## src/rtl/qr_givens_sched.sv

```systemverilog
// Givens-rotation schedule controller for the QR-CORDIC datapath: copies the
// source matrix from ROM into the working RAM, then runs every rotation in place.
module qr_givens_sched #(
  parameter int WIDTH  = 13,
  parameter int ROWS   = 8,
  parameter int COLS   = 4,
  parameter int ADDR_W = 5
) (
  input  logic              clk,
  input  logic              reset,
  input  logic              start,
  output logic              busy,
  output logic              done,
  output logic              ori_rd,
  output logic [ADDR_W-1:0] ori_addr,
  input  logic [WIDTH-1:0]  ori_di,
  output logic              matr_rd,
  output logic [ADDR_W-1:0] matr_rd_addr,
  input  logic [WIDTH-1:0]  matr_di,
  output logic              matr_wr,
  output logic [ADDR_W-1:0] matr_wr_addr,
  output logic [WIDTH-1:0]  matr_do,
  output logic              cd_valid,
  input  logic              cd_ready,
  output logic              cd_mode,
  output logic [WIDTH-1:0]  cd_x,
  output logic [WIDTH-1:0]  cd_y,
  input  logic              cd_res_valid,
  input  logic [WIDTH-1:0]  cd_res_x,
  input  logic [WIDTH-1:0]  cd_res_y
);

  localparam int RW    = $clog2(ROWS);
  localparam int CW    = $clog2(COLS);
  localparam int NELEM = ROWS * COLS;
  localparam int NW    = $clog2(NELEM) + 1;

  localparam logic [3:0] S_IDLE  = 4'd0;
  localparam logic [3:0] S_COPY  = 4'd1;
  localparam logic [3:0] S_RD_X  = 4'd2;
  localparam logic [3:0] S_RD_Y  = 4'd3;
  localparam logic [3:0] S_ISSUE = 4'd4;
  localparam logic [3:0] S_WAIT  = 4'd5;
  localparam logic [3:0] S_WR_X  = 4'd6;
  localparam logic [3:0] S_WR_Y  = 4'd7;
  localparam logic [3:0] S_DONE  = 4'd8;

  logic [3:0]        r_state;
  logic [NW-1:0]     r_n;
  logic [CW-1:0]     r_j;
  logic [RW-1:0]     r_i;
  logic [CW-1:0]     r_k;
  logic [WIDTH-1:0]  r_x;
  logic [WIDTH-1:0]  r_y;
  logic [WIDTH-1:0]  r_res_y;

  logic [CW-1:0]     w_nj;
  logic [RW-1:0]     w_ni;
  logic [CW-1:0]     w_nk;
  logic              w_last;
  logic [ADDR_W-1:0] w_addr_a;
  logic [ADDR_W-1:0] w_addr_b;
  logic [ADDR_W-1:0] w_next_a;

  function automatic logic [ADDR_W-1:0] f_addr(input logic [RW-1:0] row,
                                               input logic [CW-1:0] col);
    return ADDR_W'(row) * ADDR_W'(COLS) + ADDR_W'(col);
  endfunction

  // Loop nest: k innermost (j..COLS-1), then i (ROWS-1 down to j+1), then j.
  always_comb begin
    w_nj   = r_j;
    w_ni   = r_i;
    w_nk   = r_k;
    w_last = 1'b0;
    if (r_k != CW'(COLS - 1)) begin
      w_nk = r_k + CW'(1);
    end else if (r_i != RW'(r_j) + RW'(1)) begin
      w_ni = r_i - RW'(1);
      w_nk = r_j;
    end else if (r_j != CW'(COLS - 1)) begin
      w_nj = r_j + CW'(1);
      w_ni = RW'(ROWS - 1);
      w_nk = r_j + CW'(1);
    end else begin
      w_last = 1'b1;
    end
  end

  always_comb begin
    w_addr_a = f_addr(r_i - RW'(1), r_k);
    w_addr_b = f_addr(r_i, r_k);
    w_next_a = f_addr(w_ni - RW'(1), w_nk);
  end

  always_ff @(posedge clk or negedge reset) begin
    if (!reset) begin
      r_state      <= S_IDLE;
      r_n          <= '0;
      r_j          <= '0;
      r_i          <= '0;
      r_k          <= '0;
      r_x          <= '0;
      r_y          <= '0;
      r_res_y      <= '0;
      busy         <= 1'b0;
      done         <= 1'b0;
      ori_rd       <= 1'b0;
      ori_addr     <= '0;
      matr_rd      <= 1'b0;
      matr_rd_addr <= '0;
      matr_wr      <= 1'b0;
      matr_wr_addr <= '0;
      matr_do      <= '0;
      cd_valid     <= 1'b0;
      cd_mode      <= 1'b0;
      cd_x         <= '0;
      cd_y         <= '0;
    end else begin
      case (r_state)
        S_IDLE, S_DONE: begin
          if (start) begin
            r_state  <= S_COPY;
            done     <= 1'b0;
            busy     <= 1'b1;
            r_n      <= '0;
            ori_rd   <= 1'b1;
            ori_addr <= '0;
          end
        end
        // ROM read of word n overlaps the RAM write of word n-1.
        S_COPY: begin
          r_n    <= r_n + NW'(1);
          ori_rd <= (r_n < NW'(NELEM - 1));
          if (r_n < NW'(NELEM - 1))
            ori_addr <= ADDR_W'(r_n + NW'(1));
          if (r_n == NW'(NELEM)) begin
            matr_wr      <= 1'b0;
            r_state      <= S_RD_X;
            r_j          <= '0;
            r_i          <= RW'(ROWS - 1);
            r_k          <= '0;
            matr_rd      <= 1'b1;
            matr_rd_addr <= f_addr(RW'(ROWS - 2), '0);
          end else begin
            matr_wr      <= 1'b1;
            matr_wr_addr <= ADDR_W'(r_n);
            matr_do      <= ori_di;
          end
        end
        S_RD_X: begin
          r_x          <= matr_di;
          matr_rd_addr <= w_addr_b;
          r_state      <= S_RD_Y;
        end
        S_RD_Y: begin
          r_y     <= matr_di;
          matr_rd <= 1'b0;
          r_state <= S_ISSUE;
        end
        // First ISSUE cycle loads the operand registers; the request is held after.
        S_ISSUE: begin
          if (!cd_valid) begin
            cd_valid <= 1'b1;
            cd_x     <= r_x;
            cd_y     <= r_y;
            cd_mode  <= (r_k != r_j);
          end else if (cd_ready) begin
            cd_valid <= 1'b0;
            r_state  <= S_WAIT;
          end
        end
        S_WAIT: begin
          if (cd_res_valid) begin
            r_res_y      <= cd_res_y;
            matr_wr      <= 1'b1;
            matr_wr_addr <= w_addr_a;
            matr_do      <= cd_res_x;
            r_state      <= S_WR_X;
          end
        end
        S_WR_X: begin
          matr_wr_addr <= w_addr_b;
          matr_do      <= cd_mode ? r_res_y : '0;
          r_state      <= S_WR_Y;
        end
        S_WR_Y: begin
          matr_wr <= 1'b0;
          r_j     <= w_nj;
          r_i     <= w_ni;
          r_k     <= w_nk;
          if (w_last) begin
            r_state <= S_DONE;
            busy    <= 1'b0;
            done    <= 1'b1;
          end else begin
            r_state      <= S_RD_X;
            matr_rd      <= 1'b1;
            matr_rd_addr <= w_next_a;
          end
        end
        default: r_state <= S_IDLE;
      endcase
    end
  end

endmodule

```

## config.mk

```make
export PLATFORM = ihp-sg13g2
export DESIGN_NAME = qr_givens_sched
export DESIGN_NICKNAME = d
export VERILOG_FILES = /design/src/rtl/qr_givens_sched.sv
export SDC_FILE = /design/constraint.sdc
export NUM_CORES = 1
export LEC_CHECK = 0
export BUFFER_PORTS_ARGS = -buffer_cell sg13g2_buf_2
export CORE_AREA = 20 20 166 169
export DETAILED_ROUTE_END_ITERATION = 6
export DIE_AREA = 0 0 186 189
export PLACE_DENSITY = 0.77
export REMOVE_ABC_BUFFERS = 1
export SETUP_SLACK_MARGIN = 0.4
export SLEW_MARGIN = 10
export SYNTH_ARGS = -nofsm -noshare
export SYNTH_HDL_FRONTEND = slang
export SYNTH_SLANG_ARGS = --single-unit
```

## constraint.sdc

```tcl
create_clock -name clk -period 1.1 [get_ports clk]
set_input_delay 0 -clock clk [delete_from_list [all_inputs] [get_ports clk]]
set_output_delay 0 -clock clk [all_outputs]
set_load 0.1 [all_outputs]
```

==> metrics.cfg, run 1 <==
[run_status]
status = finished, violations left
violations = hold timing, fanout limit, setup timing

[worst_setup_path]
cp-end-kind = flip-flop
reg2reg_slack_ps = -120
cp_max_fo = 8
ff2ff_path_depth = 8
arrival_ps = 1470
rr_startpoint = r_state[0]
crit_required_ps = 1350
critPathMaxStageDelay_ps = 200
reg2reg_to = cd_x[9]
cpMostUsedCell = nor2_2
critical_path_class = flip-flop to flip-flop
cp-start-kind = flip-flop
crit_slowest_cell = dfrbpq_2
crit_chain = buf_4 -> nor2_2 -> nand3_1 -> buf_2 -> nor2_2 -> buf_8 -> buf_1 -> mux2_1

[floorplan]
start_util = 0.500
fp.dieW_um = 186
die_height_um = 189
rows = 38
well_tap_count = 0
io_pins = 118
die_area_sq_mm = 0.0352
coreArea_sq_mm = 0.0209

[logic_synthesis]
syn_area_sq_mm = 0.0104
synth_common_cells = dfrbpq_1 (117), mux2_1 (99), nand2_1 (51), o21ai_1 (30)
synth_area_leaders = dfrbpq_1 (55%), mux2_1 (17%), nand2_1 (3.5%)
ys_warn_count = 1
syn_inst = 506
synth_top_area_frac = 0.549
yosysSeqAreaShare = 0.549
avgSynthCellArea_sq_um = 20.6
yosys.cell_types.count = 34
ys.flop_type = dfrbpq_1
synth_area_leader_cell = dfrbpq_1
ys_seq_elements = 117
synth.most_common_cell = dfrbpq_1

[sta]
layout_min_cycle_time_ps = 1220
drv_fanout = 1
slew_headroom = 0.899
fin_setup_tns_ps = -4260
hold_violations = 2
finalMaxSlewViolations = 0
max_slew.worst_pin.slew_ps = 254
max_freq_mhz = 819
skew_ps = 16.1
worst_slack_ps = -121
holdWs_ps = -69.4
rsz0062_at_grt = true
fin_crit_sh = 1.11
setup_violations = 66

[global_routing]
grt_overflow = 0
grt_pass1_wl_um = 42100
grt_antenna_before_repair = 0
grt_pass1_vias = 5423
grt_start_max_net_pins = 17
grtUsageTotal = 0.107

[job]
cap_violations = 0

[route]
num_vias = 5601
vias_per_cell = 6.31
drt_wl_total_um = 31800
drt_iter0_drc = 442
first_pass_iters = 4
wl_per_cell_um = 35.8
drtAntennaViolNets = 0
drc_errors = 0

[finish]
diodes = 0
final_net_count = 936
post-route-util = 0.844
fill_cells = 583
drive_gt1_frac = 0.414
stdcell_area_sq_mm = 0.0176
area_delta_synth_final_pct = 68.9
layout.cells.non_filler = 888

[pwr]
total_power_mw = 30.0
peakVddDrop_mv = 23.6
power_density_mw_per_mm2 = 1700
p_leak_nw = 459

[hold_path]
holdPathStages = 4
whs_endpoint = busy
worstHoldStart = start
hold_class = input pin to flip-flop

[clock_tree]
clockRootBuffer = buf_8
cts_tree = built
htreeDepth = 5
ctsHoldBuffers = 54
clock_latency_ps = 370
numCtsBuffers = 49
cts_sinks = 117
cts_buffer_depth = 3
clk_pin_slew_ps = 30

[place]
place_congestion = 0.558
dp_cells = 703
place_area_sq_mm = 0.0121
numPortBuffers = 117
place_ws_ps = -120
post-dp-hpwl_um = 17100

## worst max-delay path by stage
stage	slack (ps)	depth (start not counted)	start	endpoint
after floorplan	-780	4	r_state[1]	cd_x[0]
after global placement	-50	7	r_state[0]	cd_y[4]
after detailed placement	-120	7	r_state[0]	r_state[0]
after CTS	-30	7	r_state[0]	matr_wr_addr[0]
after global routing	-130	8	r_state[3]	cd_x[9]
final	-120	8	r_state[0]	cd_x[9]
## cells in the final DEF, fill, tap and decap left out, types with 2 or more instances in the layout
cell and n:
a21oi_2 9, buf_16 66, dfrbpq_2 70, nor2b_1 5, nand2b_2 2, and4_1 2, nor2_1 10, buf_1 112
mux2_1 99, a22oi_1 20, nand2b_1 15, nor4_1 2, xnor2_1 5, nor2_2 17, dlygate4sd3_1 53, inv_1 24
xor2_1 3, buf_4 7, nand3b_1 2, a221oi_1 6, and2_1 3, o21ai_1 30, or2_1 4, nor3_2 2
a21oi_1 14, nand4_1 4, dfrbpq_1 47, nand2_2 9, nand2_1 44, nor3_1 2, nor2b_2 3, and2_2 3
nand3_1 6, buf_8 77, buf_2 99, a21o_1 6
## area by class of cell
class / instances / area, sq um / area share
Clock buffer: 49 / 1500 / 0.0853
Inverter: 14 / 78.0 / 0.00443
Timing Repair Buffer: 366 / 6000 / 0.340
Multi-Input combinational cell: 331 / 4130 / 0.234
Sequential cell: 117 / 5860 / 0.332
Clock inverter: 11 / 59.9 / 0.00340
## where the power goes
| group | total [mW] | internal, mW | switching, mW |
|---|---|---|---|
| clock network | 6.18 | 4.34 | 1.85 |
| registers | 9.90 | 8.60 | 1.30 |
| logic | 13.9 | 7.25 | 6.65 |
## flip-flops by register name, indices dropped and copies added (netlist names), 3 cells and up
name          cells
r_state           4
r_n               6
r_y              13
matr_wr_addr      5
matr_do          13
r_i               3
matr_rd_addr      5
r_x              13
r_res_y          13
cd_x             13
cd_y             13
ori_addr          5
## layer usage
| layer | routed length, um | vias up | track usage |
|---|---|---|---|
| Metal1 | - | 2606 | - |
| Metal2 | 17900 | 2746 | 0.285 |
| Metal3 | 12200 | 249 | 0.153 |
| Metal4 | 1730 | 0 | 0.00489 |
| Metal5 | 0 | - | 0 |
## cell families after synthesis
group,share of synthesized area
buffers and inverters,0.0699
and+or+nand+nor,0.115
muxes,0.172
AOI/OAI and AO/OA,0.0825
DFF,0.549
xor gates and xnor gates,0.0111
## critical path: cells and delay by family, from the launching register on
family                 cells  cell delay (ps)
buffers and inverters      4              440
and+or+nand+nor            3              290
DFF                        1              200
muxes                      1              180
## repair_timing
item / in CTS / in global routing
pin swaps: 21 / 24
setup buffers: 28 / 43
setup endpoints to repair: 178 / 233
resized for setup: 238 / 103
endpoints found under the hold margin: 58 / 2
Note: power is estimated with default switching activity, not from simulation.
==> inputs of run 2 (changes only) <==
- CTS_BUF_LIST: not set -> sg13g2_buf_16
==> run 2 against run 1 <==
The run ends with fanout limit, setup timing unresolved. Worst hold slack improved by 83 ps. Flip-flop and latch count did not move. Critical path depth fell by 2. First-iteration DRC count fell by 7.2%. Setup slack improved by 26 ps. Clock skew fell by 9.2 ps. Clock power rose by 39%. Critical endpoint is now matr_rd_addr[1]. Highest routed layer unchanged.
==> metrics.cfg, run 2 (synthesis results as in run 1) <==
[run_status]
status = finished, violations left
violations = fanout limit, setup timing

[sta]
worst_slack_ps = -95.1  ; +25.7 ps
layout_min_cycle_time_ps = 1200  ; -25.7 ps
max_slew.worst_pin.slew_ps = 260  ; +6.69 ps
drv_fanout = 1  ; unchanged
holdWs_ps = 14.0  ; +83.4 ps
max_freq_mhz = 837  ; +2.1%
setup_violations = 68  ; +3.0%
slew_headroom = 0.896  ; -0.00267
skew_ps = 6.84  ; -9.23 ps
fin_crit_sh = 1.09  ; -0.0233
hold_violations = 0  ; -2
finalMaxSlewViolations = 0  ; unchanged
rsz0062_at_grt = true

[pwr]
power_density_mw_per_mm2 = 1800  ; +5.8%
intPower_mw = 20.0  ; -1.1%
peakVddDrop_mv = 16.4  ; -31%
p_switching_mw = 9.39  ; -4.2%
p_leak_nw = 498  ; +8.6%
p_seq_frac = 0.319  ; -0.011
clock_power_share = 0.294  ; +0.088
swShare = 0.320  ; -0.00712
pwr-share-comb = 0.388  ; -0.076

[worst_setup_path]
worstSetupStartpoint = r_state[0]
cp_max_fo = 5  ; -3
arrival_ps = 1360  ; -110 ps
rr_startpoint = r_state[0]
crit_required_ps = 1260  ; -90 ps
cp-end-kind = flip-flop
critical_path_class = flip-flop to flip-flop
cp-start-kind = flip-flop
reg2reg_to = matr_rd_addr[1]
reg2reg_slack_ps = -100  ; +30 ps
ff2ff_path_depth = 6  ; -2

[finish]
area_delta_synth_final_pct = 56.2
layout_common_cells = dfrbpq_1 (105), mux2_1 (99), buf_2 (92)
layout.area.seq_sq_mm = 0.00575  ; -1.8%
layout.cells.non_filler = 840  ; -5.4%
final_net_count = 888  ; -5.1%
drive_gt1_frac = 0.343  ; -0.0716
final_common_cell = dfrbpq_1
stdcell_area_sq_mm = 0.0163  ; -7.5%
diodes = 0  ; unchanged
fill_cells = 703  ; +21%
multiInputGateArea_sq_mm = 0.00409  ; -0.92%

[floorplan]
die_area_sq_mm = 0.0352  ; unchanged
well_tap_count = 0  ; unchanged
die_height_um = 189  ; unchanged
fp.dieW_um = 186  ; unchanged
io_pins = 118  ; unchanged
rows = 38  ; unchanged
coreArea_sq_mm = 0.0209  ; unchanged
start_util = 0.500  ; unchanged

[hold_path]
whs_endpoint = matr_do[9]
holdPathStages = 4  ; unchanged
worstHoldStart = ori_di[9]
hold_class = input pin to flip-flop

[clock_tree]
clock_latency_ps = 290  ; -80 ps
cts_sinks = 117  ; unchanged
cts_buffer_depth = 3  ; unchanged
numCtsBuffers = 49  ; unchanged
clockRootBuffer = buf_16
htreeDepth = 5  ; unchanged
cts_tree = built
clk_pin_slew_ps = 20  ; about the same

[route]
drtAntennaViolNets = 0  ; unchanged
vias_per_cell = 6.33  ; +0.35%
wl_metal4_um = 1470  ; -15%
drc_errors = 0  ; unchanged
wl_metal2_um = 15400  ; -14%
drt_wl_total_um = 28000  ; -12%
drt_iter0_drc = 410  ; -7.2%
first_pass_iters = 4  ; unchanged
wl_metal3_um = 11100  ; -8.5%
num_vias = 5317  ; -5.1%
wl_per_cell_um = 33.3  ; -7.0%

[place]
post-dp-hpwl_um = 17100  ; unchanged
dp_cells = 703  ; unchanged
numPortBuffers = 117  ; unchanged
place_area_sq_mm = 0.0121  ; unchanged
place_congestion = 0.558  ; unchanged

[global_routing]
grt_start_max_net_pins = 17  ; unchanged
grt_pass1_vias = 5300  ; -2.3%
grt_overflow = 0  ; unchanged
grtUsageTotal = 0.101  ; -0.00643
grt_pass1_wl_um = 39700  ; -5.8%
grt_antenna_before_repair = 0  ; unchanged

[job]
cap_violations = 0  ; unchanged

run 2: changes by cell type in the layout (fill, tap and decap cells not counted), moves of 3 or more:
cell	change
buf_1	-22
nor2_2	-3
buf_8	-31
dlygate4sd3_1	-13
buf_2	-7
dfrbpq_1	+58
dfrbpq_2	-58
nand2_2	-4
nor2_1	+3
buf_16	-12
buf_4	+38
nand2_1	+4
run 2: layout make-up:
cell class / instances / share of cell area
multi-input cells: 331 / 0.251
repair buffers: 318 / 0.252
flip-flops and latches: 117 / 0.353
clock inverters: 11 / 0.00367
inverters: 14 / 0.00478
clock buffers: 49 / 0.136
run 2: power by group through the flow:
stage | Combinational [mW] | Sequential, mW | Clock, mW
floorplan | 3.13 | 12.3 | 0
global placement | 9.10 | 9.07 | 0
detailed placement | 9.28 | 9.13 | 0
CTS | 10.4 | 9.23 | 8.58
global route | 11.9 | 9.49 | 8.89
finish | 11.4 | 9.36 | 8.62
run 2: worst max path at each step:
| stage | cells after the start | end | slack (ps) |
|---|---|---|---|
| global placement | 7 | cd_y[4] | -50 |
| global route | 6 | matr_rd_addr[2] | -150 |
| detailed placement | 7 | r_state[0] | -120 |
| floorplan | 4 | cd_x[0] | -780 |
| finish | 6 | matr_rd_addr[1] | -100 |
| CTS | 7 | matr_do[12] | -30 |
run 2: metrics by stage:
| stage | setup slack (ps) | utilization | total power [mW] | TNS (ps) |
|---|---|---|---|---|
| floorplan | -781 | - | 15.4 | -46450 |
| global placement | -55.0 | 0.580 | 18.2 | -1710 |
| CTS | -33.6 | 0.759 | 28.2 | -457 |
| finish | -95.1 | 0.781 | 29.4 | -2900 |
| detailed placement | -120 | 0.580 | 18.4 | -4420 |
| global route | -152 | 0.781 | 30.2 | -6750 |
run 2: worst max-delay path, cell delays in order (launching register included):
cell and delay, ps:
dfrbpq_2 210, nor2b_2 140, nand4_1 200, or2_1 170, nand3_1 70, buf_4 130, mux2_1 160
run 2: per-layer routing:
metal	track usage	up-vias	part of all wire
Metal1	-	2516	-
Metal2	0.265	2579	0.55
Metal3	0.147	222	0.40
Metal4	0.00326	0	0.053
Metal5	0	-	0
run 2: repair_timing:
action	4_1_cts	5_1_grt
endpoints found under the setup margin	168	146
gates resized for setup	118	59
hold endpoints to repair	51	0
hold buffers	40	0
setup buffers	26	11
pin swaps	21	15
==> inputs of run 3 (changes only) <==
- CORE_AREA: 20 20 166 169 -> 20 20 153 156
- DIE_AREA: 0 0 186 189 -> 0 0 173 176
- PLACE_DENSITY: 0.77 -> 0.87
- clock period: 1.1 -> 1.5 ns (I/O delays scaled with it)
==> run 3 against run 2 <==
The run ends with fanout limit unresolved. Count of clock-buffer cells in the layout unchanged. Worst hold slack got worse by 2.3 ps. Sequential power decreased by 26%. Sequential share of layout area increased by 2.6 points. Die area decreased by 13%. Non-clock buffer count decreased by 49. Global-route usage increased by 1.8 points. Critical endpoint is now matr_wr_addr[0].
==> metrics.cfg, run 3 (synthesis results as in run 1) <==
[run_status]
status = finished, violations left
violations = fanout limit

[route]
wl_metal2_um = 16800  ; +9.4%
wl_per_cell_um = 39.5  ; +19%
vias_per_cell = 7.06  ; +12%
wl_metal4_um = 3230  ; +120%
drt_iter0_drc = 531  ; +30%
first_pass_iters = 5  ; +1
top_layer = Metal5
wl_metal3_um = 11200  ; +0.43%
num_vias = 5583  ; +5.0%
drtAntennaViolNets = 0  ; unchanged
drt_wl_total_um = 31200  ; +12%
drc_errors = 0  ; unchanged

[finish]
area_delta_synth_final_pct = 45.4
drive_gt1_frac = 0.336  ; -0.00657
diodes = 0  ; unchanged
final_common_cell = buf_2
layout_common_cells = buf_2 (143), dfrbpq_1 (105), mux2_1 (99)
final_net_count = 839  ; -5.5%
post-route-util = 0.866  ; +0.0853
fill_cells = 432  ; -39%

[worst_setup_path]
cp_max_fo = 7  ; +2
reg2reg_slack_ps = 230  ; +330 ps
critPathMaxStageDelay_ps = 230  ; +20 ps
cp-end-kind = flip-flop
crit_slowest_cell = dfrbpq_2
crit_required_ps = 1660  ; +400 ps
crit_chain = nor2b_2 -> and2_1 -> nand2_2 -> a22oi_1 -> buf_8 -> buf_8 -> buf_8 -> mux2_1
crit_buf_inv = 3  ; +2
cpMostUsedCell = buf_8
reg2reg_to = matr_wr_addr[0]
cp-start-kind = flip-flop
ff2ff_path_depth = 8  ; +2
rr_startpoint = r_state[0]
critical_path.top_delay_family = simple AND/OR/NAND/NOR gates
arrival_ps = 1430  ; +70 ps
critical_path_class = flip-flop to flip-flop

[place]
numPortBuffers = 117  ; unchanged
place_ws_ps = 128  ; +248 ps
place_congestion = 0.579  ; +3.8%
post-dp-hpwl_um = 16100  ; -5.8%

[hold_path]
holdPathStages = 4  ; unchanged
hold_class = input pin to flip-flop
whs_endpoint = matr_do[9]
worstHoldStart = ori_di[9]

[floorplan]
well_tap_count = 0  ; unchanged
coreArea_sq_mm = 0.0175  ; -16%
rows = 35  ; -7.9%
io_pins = 118  ; unchanged
start_util = 0.596  ; +0.0959
die_height_um = 176  ; -6.9%
die_area_sq_mm = 0.0304  ; -13%
fp.dieW_um = 173  ; -7.0%

[clock_tree]
cts_tree = built
numCtsBuffers = 49  ; unchanged
clockRootBuffer = buf_16
cts_buffer_depth = 3  ; unchanged
clock_latency_ps = 290  ; about the same
cts_sinks = 117  ; unchanged
htreeDepth = 5  ; unchanged
clk_pin_slew_ps = 20  ; about the same

[sta]
max_freq_mhz = 790  ; -5.5%
rsz0062_at_grt = true
worst_slack_ps = 235  ; +330 ps
hold_violations = 0  ; unchanged
max_slew.worst_pin.slew_ps = 295  ; +34.6 ps
fin_crit_sh = 0.843  ; -0.243
slew_headroom = 0.882  ; -0.0138
setup_violations = 0  ; -100%
layout_min_cycle_time_ps = 1270  ; +70.0 ps
skew_ps = 8.11  ; +1.27 ps
finalMaxSlewViolations = 0  ; unchanged
drv_fanout = 1  ; unchanged

[global_routing]
grt_pass1_vias = 5076  ; -4.2%
grt_pass1_wl_um = 40400  ; +1.8%
grt_start_max_net_pins = 17  ; unchanged
grtUsageTotal = 0.119  ; +0.0184
grt_antenna_before_repair = 0  ; unchanged
grt_overflow = 0  ; unchanged

[pwr]
total_power_mw = 21.1  ; -28%
peakVddDrop_mv = 22.1  ; +35%
p_leak_nw = 347  ; -30%
power_density_mw_per_mm2 = 1390  ; -23%

[job]
cap_violations = 0  ; unchanged

[run 3: changes by cell type in the layout (fill, tap and decap cells not counted), moves of 3 or more]
cell and delta:
dlygate4sd3_1 -8, buf_8 -34, a21oi_1 +3, a21oi_2 -3, buf_4 -37, buf_2 +51, buf_1 -22
[run 3: how the worst max path moves through the flow]
stage,cells past startpoint,start,slack [ps],end
2_1_floorplan,4,r_state[1],-380,cd_x[0]
3_3_place_gp,6,r_state[0],180,matr_do[8]
3_5_place_dp,6,r_state[0],130,matr_do[9]
4_1_cts,8,r_state[0],330,matr_wr_addr[1]
5_1_grt,8,r_state[0],190,r_state[0]
6_report,8,r_state[0],230,matr_wr_addr[0]
[run 3: layout make-up]
| class | count | area [sq um] | share of cell area |
|---|---|---|---|
| clock inverter | 11 | 59.9 | 0.00394 |
| clock buffer | 49 | 2220 | 0.146 |
| timing repair buffer | 269 | 2980 | 0.197 |
| multi-input combinational | 331 | 4080 | 0.269 |
| sequential | 117 | 5750 | 0.379 |
| inverter | 14 | 81.6 | 0.00538 |
[run 3: power breakdown]
group | internal, mW | switching, mW | total, mW
registers | 6.17 | 0.749 | 6.92
logic | 3.01 | 4.75 | 7.76
clock network | 4.75 | 1.68 | 6.43
[run 3: metal layers]
layer / vias to the layer above / GRT usage
Metal5: - / 0
Metal4: 2 / 0.00391
Metal3: 429 / 0.159
Metal2: 2738 / 0.338
Metal1: 2414 / -
[run 3: repair_timing]
action,4_1_cts,5_1_grt
setup endpoints to repair,111,107
setup buffers,22,35
resized for setup,49,61
hold buffers,32,0
endpoints found under the hold margin,45,0
pin swaps,16,15
[run 3: worst register-to-register path, stage delays in order (launching register included)]
cell and delay (ps):
dfrbpq_2 230, nor2b_2 160, and2_1 130, nand2_2 70, a22oi_1 130, buf_8 140
buf_8 80, buf_8 60, mux2_1 150
[run 3: per-stage QoR]
stage / TNS [ps] / area, sq um / instances / hold slack [ps]
5_1_grt: 0 / 15200 / 791 / 10.1
3_3_place_gp: 0 / 11300 / 642 / 190
3_5_place_dp: 0 / 11300 / 642 / 190
2_1_floorplan: -15990 / 9790 / 462 / 97.0
6_report: 0 / 15200 / 791 / 11.7
4_1_cts: 0 / 14500 / 756 / 0.489
